## src/rtl/meas_sequencer.sv

```systemverilog
// Gated frequency-measurement sequencer: clear, gate, settle, latch, present; optional MEAS_TIMEOUT_EN drops unaccepted results.
// First result_valid_out GATE_CYCLES+SETTLE_CYCLES+3 cycles after start; PRESENT holds until result_ready_in (or timeout).
module meas_sequencer #(
  parameter int unsigned GATE_CYCLES    = 1000000,
  parameter int unsigned SETTLE_CYCLES  = 4,
  parameter int unsigned CNT_W          = 32,
  parameter int unsigned TIMEOUT_CYCLES = 65535
) (
  input  logic             clk_ref_in,
  input  logic             reset_n_in,
  input  logic             start_in,
  output logic             cnt_clear_out,
  output logic             cnt_enable_out,
  input  logic [CNT_W-1:0] cnt_value_in,
  output logic [CNT_W-1:0] result_out,
  output logic             overflow_out,
  output logic             result_valid_out,
  input  logic             result_ready_in,
  output logic             busy_out,
  output logic             dropped_out
);

  localparam int unsigned GATE_W   = $clog2(GATE_CYCLES + 1);
  localparam int unsigned SETTLE_W = $clog2(SETTLE_CYCLES + 1);
  localparam logic [GATE_W-1:0]   GATE_LAST   = GATE_W'(GATE_CYCLES - 1);
  localparam logic [SETTLE_W-1:0] SETTLE_LAST = SETTLE_W'(SETTLE_CYCLES - 1);

  if (GATE_CYCLES < 1) begin : g_bad_gate
    $error("GATE_CYCLES must be >= 1");
  end
  if (SETTLE_CYCLES < 1) begin : g_bad_settle
    $error("SETTLE_CYCLES must be >= 1");
  end
  if (TIMEOUT_CYCLES < 1) begin : g_bad_timeout
    $error("TIMEOUT_CYCLES must be >= 1");
  end

  typedef enum logic [2:0] {
    IDLE,
    CLEAR,
    GATE,
    SETTLE,
    LATCH,
    PRESENT
  } state_t;

  state_t              state;
  logic [GATE_W-1:0]   gate_cnt;
  logic [SETTLE_W-1:0] settle_cnt;

`ifdef MEAS_TIMEOUT_EN
  localparam int unsigned TO_W = $clog2(TIMEOUT_CYCLES + 1);
  localparam logic [TO_W-1:0] TO_LAST = TO_W'(TIMEOUT_CYCLES - 1);
  logic [TO_W-1:0] to_cnt;
`else
  assign dropped_out = 1'b0;
`endif

  always_ff @(posedge clk_ref_in or negedge reset_n_in) begin
    if (!reset_n_in) begin
      state            <= IDLE;
      gate_cnt         <= '0;
      settle_cnt       <= '0;
      cnt_clear_out    <= 1'b0;
      cnt_enable_out   <= 1'b0;
      result_out       <= '0;
      overflow_out     <= 1'b0;
      result_valid_out <= 1'b0;
      busy_out         <= 1'b0;
`ifdef MEAS_TIMEOUT_EN
      to_cnt           <= '0;
      dropped_out      <= 1'b0;
`endif
    end else begin
      cnt_clear_out <= 1'b0;
`ifdef MEAS_TIMEOUT_EN
      dropped_out   <= 1'b0;
`endif
      case (state)
        IDLE: begin
          if (start_in) begin
            state         <= CLEAR;
            cnt_clear_out <= 1'b1;
            busy_out      <= 1'b1;
          end
        end
        CLEAR: begin
          state          <= GATE;
          gate_cnt       <= '0;
          cnt_enable_out <= 1'b1;
        end
        GATE: begin
          if (gate_cnt == GATE_LAST) begin
            state          <= SETTLE;
            gate_cnt       <= '0;
            settle_cnt     <= '0;
            cnt_enable_out <= 1'b0;
          end else begin
            gate_cnt <= gate_cnt + 1'b1;
          end
        end
        SETTLE: begin
          if (settle_cnt == SETTLE_LAST) begin
            state      <= LATCH;
            settle_cnt <= '0;
          end else begin
            settle_cnt <= settle_cnt + 1'b1;
          end
        end
        LATCH: begin
          result_out       <= cnt_value_in;
          overflow_out     <= &cnt_value_in;
          result_valid_out <= 1'b1;
          state            <= PRESENT;
`ifdef MEAS_TIMEOUT_EN
          to_cnt           <= '0;
`endif
        end
        PRESENT: begin
          // A transfer in the final timeout cycle wins over the drop.
          if (result_ready_in) begin
            result_valid_out <= 1'b0;
            if (start_in) begin
              state         <= CLEAR;
              cnt_clear_out <= 1'b1;
            end else begin
              state    <= IDLE;
              busy_out <= 1'b0;
            end
`ifdef MEAS_TIMEOUT_EN
          end else if (to_cnt == TO_LAST) begin
            result_valid_out <= 1'b0;
            dropped_out      <= 1'b1;
            to_cnt           <= '0;
            if (start_in) begin
              state         <= CLEAR;
              cnt_clear_out <= 1'b1;
            end else begin
              state    <= IDLE;
              busy_out <= 1'b0;
            end
          end else begin
            to_cnt <= to_cnt + 1'b1;
`endif
          end
        end
        default: begin
          state            <= IDLE;
          cnt_enable_out   <= 1'b0;
          result_valid_out <= 1'b0;
          busy_out         <= 1'b0;
        end
      endcase
    end
  end

endmodule

```

## config.mk

```make
export PLATFORM = ihp-sg13g2
export DESIGN_NAME = meas_sequencer
export DESIGN_NICKNAME = d
export VERILOG_FILES = /design/src/rtl/meas_sequencer.sv
export SDC_FILE = /design/constraint.sdc
export NUM_CORES = 1
export LEC_CHECK = 0
export ABC_AREA = 1
export BUFFER_PORTS_ARGS = -buffer_cell sg13g2_buf_2
export CAP_MARGIN = 20
export CORE_MARGIN = 35
export CORE_UTILIZATION = 39
export CTS_CLUSTER_SIZE = 5
export DETAILED_ROUTE_END_ITERATION = 6
export SYNTH_ARGS = -nofsm -noshare
export SYNTH_HDL_FRONTEND = slang
export SYNTH_SLANG_ARGS = --single-unit
```

## constraint.sdc

```tcl
create_clock -name clk_ref_in -period 2.2 [get_ports clk_ref_in]
set_input_delay 0.44 -clock clk_ref_in [delete_from_list [all_inputs] [get_ports clk_ref_in]]
set_output_delay 0.44 -clock clk_ref_in [all_outputs]
set_load 0.02 [all_outputs]
```

**Yosys cells after proc, flatten, opt, wreduce, memory -nomap -nowiden**

Cells that the tools add are included.

- Output and inout port bits: 38
- Input bits: 36
- Flip-flop bits (word level): 63

- Bitwise gates (word level): 3
- Eq/ne operators: 12
- Multiplexer cells: 22
- Add/subtract/negate cells: 2
- Reduce and logical (&&, ||, !) cells: 12

Operator list:

| cell | number |
|---|---|
| $pmux 20 s2 | 1 |
| $reduce_and 32->1 | 1 |
| $add 20x1->20 const B | 1 |
| $eq 20x20->1 const B | 1 |
| $mux 20 | 1 |
| $mux 3 | 6 |
| $pmux 3 s6 | 1 |
| $reduce_or 4->1 | 3 |
| $ne 2x2->1 const B | 5 |
| $eq 3x2->1 const B | 3 |
| $pmux 1 s3 | 3 |
| $mux 1 | 8 |
| $reduce_and 4->1 | 2 |
| $eq 3x3->1 const B | 2 |
| $pmux 3 s2 | 1 |
| $reduce_and 2->1 | 3 |
| $reduce_bool 2->1 | 2 |
| $add 3x1->3 const B | 1 |
| $eq 3x1->1 const B | 1 |
| $logic_not 3->1 | 1 |
| $not 1->1 | 3 |
| $pmux 1 s2 | 1 |

**Depth between registers and ports, before layout**

- Word-level depth: 4
- Gate-level depth with buffers: 12

**Least setup slack after synthesis**

OpenSTA, ideal clock, no wires.

- Path type: reg-to-reg
- From: register gate_cnt[0]
- To: register gate_cnt[17]
- Stages on the path, launching flop included: 13
- Path buffers: 0
- Required time: 2.083 ns
- Setup slack: 0.638 ns
- Data arrival time: 1.445 ns
- Setup time: 0.117 ns
- Cells stage by stage: dfrbpq_1 nand3_1 nor3_2 nand4_1 nor3_2 nand4_1 nor3_2 nand2_2 inv_2 nand2_2 nand2b_2 nand2_1 nand2_1

- Cells in the longest elaborated chain, start to end: 3
- Elaborated cells between the ends (all ways): 4

RTL lines:

| element | RTL line | source |
|---|---|---|
| start: declaration | 48 | `logic [GATE_W-1:0] gate_cnt;` |
| start signal: assignment | 99 | `gate_cnt <= gate_cnt + 1'b1;` |
| $add 20x1->20 / $eq 20x20->1 (equally long branches) | 99, 93 |  |
| $mux 20 * | 93 | `if (gate_cnt == GATE_LAST) begin` |
| $pmux 20 s2 * | 79 | `case (state)` |

Mark *: on every way between the ends. The rest lies on a longest branch, timed or not.
A chain may end at the register's enable or synchronous reset.

**Final worst setup path**

Same ends and word-level chain as after synthesis.

==> run_results.csv <==
group,metric,value,unit
power_and_ir_drop,power_density,659,nW/um^2
power_and_ir_drop,combPwrFrac,26.1,%
placement,numPortBuffers,72,
cells_and_area,seqCellArea,3090,um^2
global_routing,first_global_vias,2401,
yosys,synth_area,5200,um^2
routing,routed_via_density,5.82,
clock_tree,cts_tree,"done",
setup_path,critPathKind,"reg2reg",
yosys,synth_top_area_share,59.4,%
clock_tree,cts-buffers-inserted,17,
setup_path,crit_required,2.41,ns
cells_and_area,post_route_cells_drive_above_1_share,25.4,%
global_routing,globalRoute.totalOverflow,0,
cells_and_area,layout.nets,423,
sta,grt_setup_unrepaired,"no",
die,core,12600,um^2
routing,drt-pass1-iter-count,4,
global_routing,grt_usage,4.24,%
clock_tree,holdBufCountCts,0,
worst_hold_path,hp-class,"reg2reg",
setup_path,critPathMostFrequentCell,"nor3_2",
die,dieArea,34400,um^2
placement,dpl_cell_area,5950,um^2
power_and_ir_drop,ir_worst_vdd,0.0127,V
die,num_rows,29,
cells_and_area,fillerInstances,725,
placement,gp_congestion,0.535,
sta,final-hold-violation-count,0,
die,chipWidth,185,um
yosys,synth_cells,285,
yosys,synth_warnings,1,
power_and_ir_drop,p_sw,1080,uW
yosys,ys.flop_type,"dfrbpq_1",
setup_path,critPathArrivalTime,2.04,ns
yosys,synth_cell_type_count,20,
setup_path,worstSetupStartpointType,"flip-flop",
sta,finalWorstSetupSlack,0.378,ns
status,status,"complete, but fails checks",
placement,dpl.cell_count,368,
routing,wl_per_cell,27.4,um
placement,preCtsSetupSlack,0.392,ns
routing,remaining_drc_errors,0,
yosys,synthTopCellsByArea,"dfrbpq_1, mux2_1, o21ai_1, nand2_1, inv_1",
cells_and_area,final_common_cell,"buf_2",
setup_path,end_kind,"flip-flop",
job,drv_cap,0,
clock_tree,clk_latency,0.33,ns
status,violations,"fanout limit",
sta,finalSetupTns,0,ns
yosys,ys_seq_area_share,59.4,%
cells_and_area,diodes,0,
routing,drtIter0Drc,79,
global_routing,grt_max_degree,17,
global_routing,antenna_found_initial,0,
cells_and_area,fin_cells,386,
clock_tree,cts_setup_buffers,0,
sta,clock_skew,0.00566,ns
sta,setup_violations,0,
cells_and_area,area_growth,22.0,%
sta,fin_crit,1.82,ns
routing,ant_nets,0,
cells_and_area,multi_input_area,1810,um^2
cells_and_area,final_cell_area,6340,um^2
setup_path,crit_chain,"nand3_1 > nor3_2 > nand4_1 > nor3_2 > nand4_1 > nor3_2 > nand2_2 > inv_2 > nand2_2 > nand2b_2 > nand2_1 > nand2_1",
die,start_util,41.2,%
setup_path,critPathBufInv,1,
sta,fin_crit_sh,82.8,%
yosys,syn-num-nets,321,
power_and_ir_drop,seqPwrFrac,53.5,%
cells_and_area,final_cell_mix,"buf_2, dfrbpq_1, inv_1, nand2_1, mux2_1",
routing,vias,2246,
clock_tree,path_clk_slew,0.03,ns
clock_tree,clockBufferDepth,2,
power_and_ir_drop,netSwitchingFraction,25.7,%
setup_path,crit_family,"simple AND/OR/NAND/NOR gates",
power_and_ir_drop,p_leak,0.431,uW
setup_path,cp_max_fo,5,
die,io_pins,74,
clock_tree,cts-root-buf,"buf_4",
yosys,yosysTopAreaCell,"dfrbpq_1",
clock_tree,htree_levels,4,
setup_path,critPathSlowestCell,"nand4_1",
clock_tree,cts_resized,0,
sta,fanout_violations,1,
sta,slew_headroom,90.6,%
placement,post-dp-hpwl,8750,um
sta,fmax,0.549,GHz
die,taps,0,
sta,drv_slew,0,
power_and_ir_drop,clkPwrFrac,20.4,%
setup_path,cpPeakStageDelay,0.24,ns
power_and_ir_drop,internal_power,3100,uW
sta,max_slew.worst_pin.slew,0.235,ns
yosys,avgSynthCellArea,18.2,um^2
yosys,synth_seq_cells,63,
clock_tree,cts_num_sinks,63,
routing,totalWireLength,10600,um
die,die_h,185,um
global_routing,grt_pass1_wl,15800,um
## synth_stat cells (all sizes together), types with 2 or more instances
cell type and n:
inv 43, nor2b 2, o21ai 29, nand2 38, dfrbpq 63, nor4 4, mux2 32, a21oi 10
nand3 21, buf 7, nand4 12, nor2 13, nor3 8
## final cells by class
type                       count  share of cell area, %
sequential                    63                   48.7
inverter                      43                   3.75
timing repair buffer          90                   12.6
tie                            1                  0.114
multi-input combinational    171                   28.6
clock buffer                  17                   6.18
clock inverter                 1                 0.0858
## state kept, by name, indices dropped and copies added (netlist names)
name / cells
gate_cnt: 20
busy_out: 1
overflow_out: 1
cnt_clear_out: 1
result_valid_out: 1
state: 3
settle_cnt: 3
result_out: 32
cnt_enable_out: 1
## logic make-up after synthesis
kind of cell	Yosys count	synth area share [%]
and+or+nand+nor	99	16.7
DFF	63	59.4
buffers and inverters	50	5.58
AOI/OAI and AO/OA	40	7.02
muxes	32	11.2
other	1	0.140
## metrics by stage
stage	utilization, %	total power, uW	hold WS, ns
2_1_floorplan	-	2890	0.258
3_3_place_gp	47.1	3360	0.271
3_5_place_dp	47.1	3380	0.273
4_1_cts	50.2	4240	0.282
5_1_grt	50.2	4410	0.275
6_report	50.2	4180	0.278
## power by group through the flow
stage               Clock (uW)  Combinational [uW]  Sequential, uW
global placement             0                1120            2250
global route               921                1220            2270
floorplan                    0                 468            2420
finish                     854                1090            2240
CTS                        874                1130            2240
detailed placement           0                1120            2260
## metal layers
metal   vias up  global-route usage [%]  wire length (um)
Metal1     1216                       -                 -
Metal2     1020                    11.2              6300
Metal3       10                    6.30              4230
Metal4        0                       0                59
Metal5        -                       0                 0
## worst paths after layout
path / from / to / slack (ns) / depth (start not counted)
worst max register to register: gate_cnt[0]$_DFFE_PN0P_ / gate_cnt[17]$_DFFE_PN0P_ / 0.38 / 12
worst min-delay path: settle_cnt[2]$_DFFE_PN0P_ / settle_cnt[2]$_DFFE_PN0P_ / 0.28 / 1
max in group asynchronous: reset_n_in / result_out[10]$_DFFE_PN0P_ / 1.28 / 4
min in group asynchronous: reset_n_in / gate_cnt[12]$_DFFE_PN0P_ / 0.36 / 1
worst min register to register: settle_cnt[2]$_DFFE_PN0P_ / settle_cnt[2]$_DFFE_PN0P_ / 0.28 / 1
worst max-delay path: gate_cnt[0]$_DFFE_PN0P_ / gate_cnt[17]$_DFFE_PN0P_ / 0.38 / 12
Power figures use the tool's default switching activity.
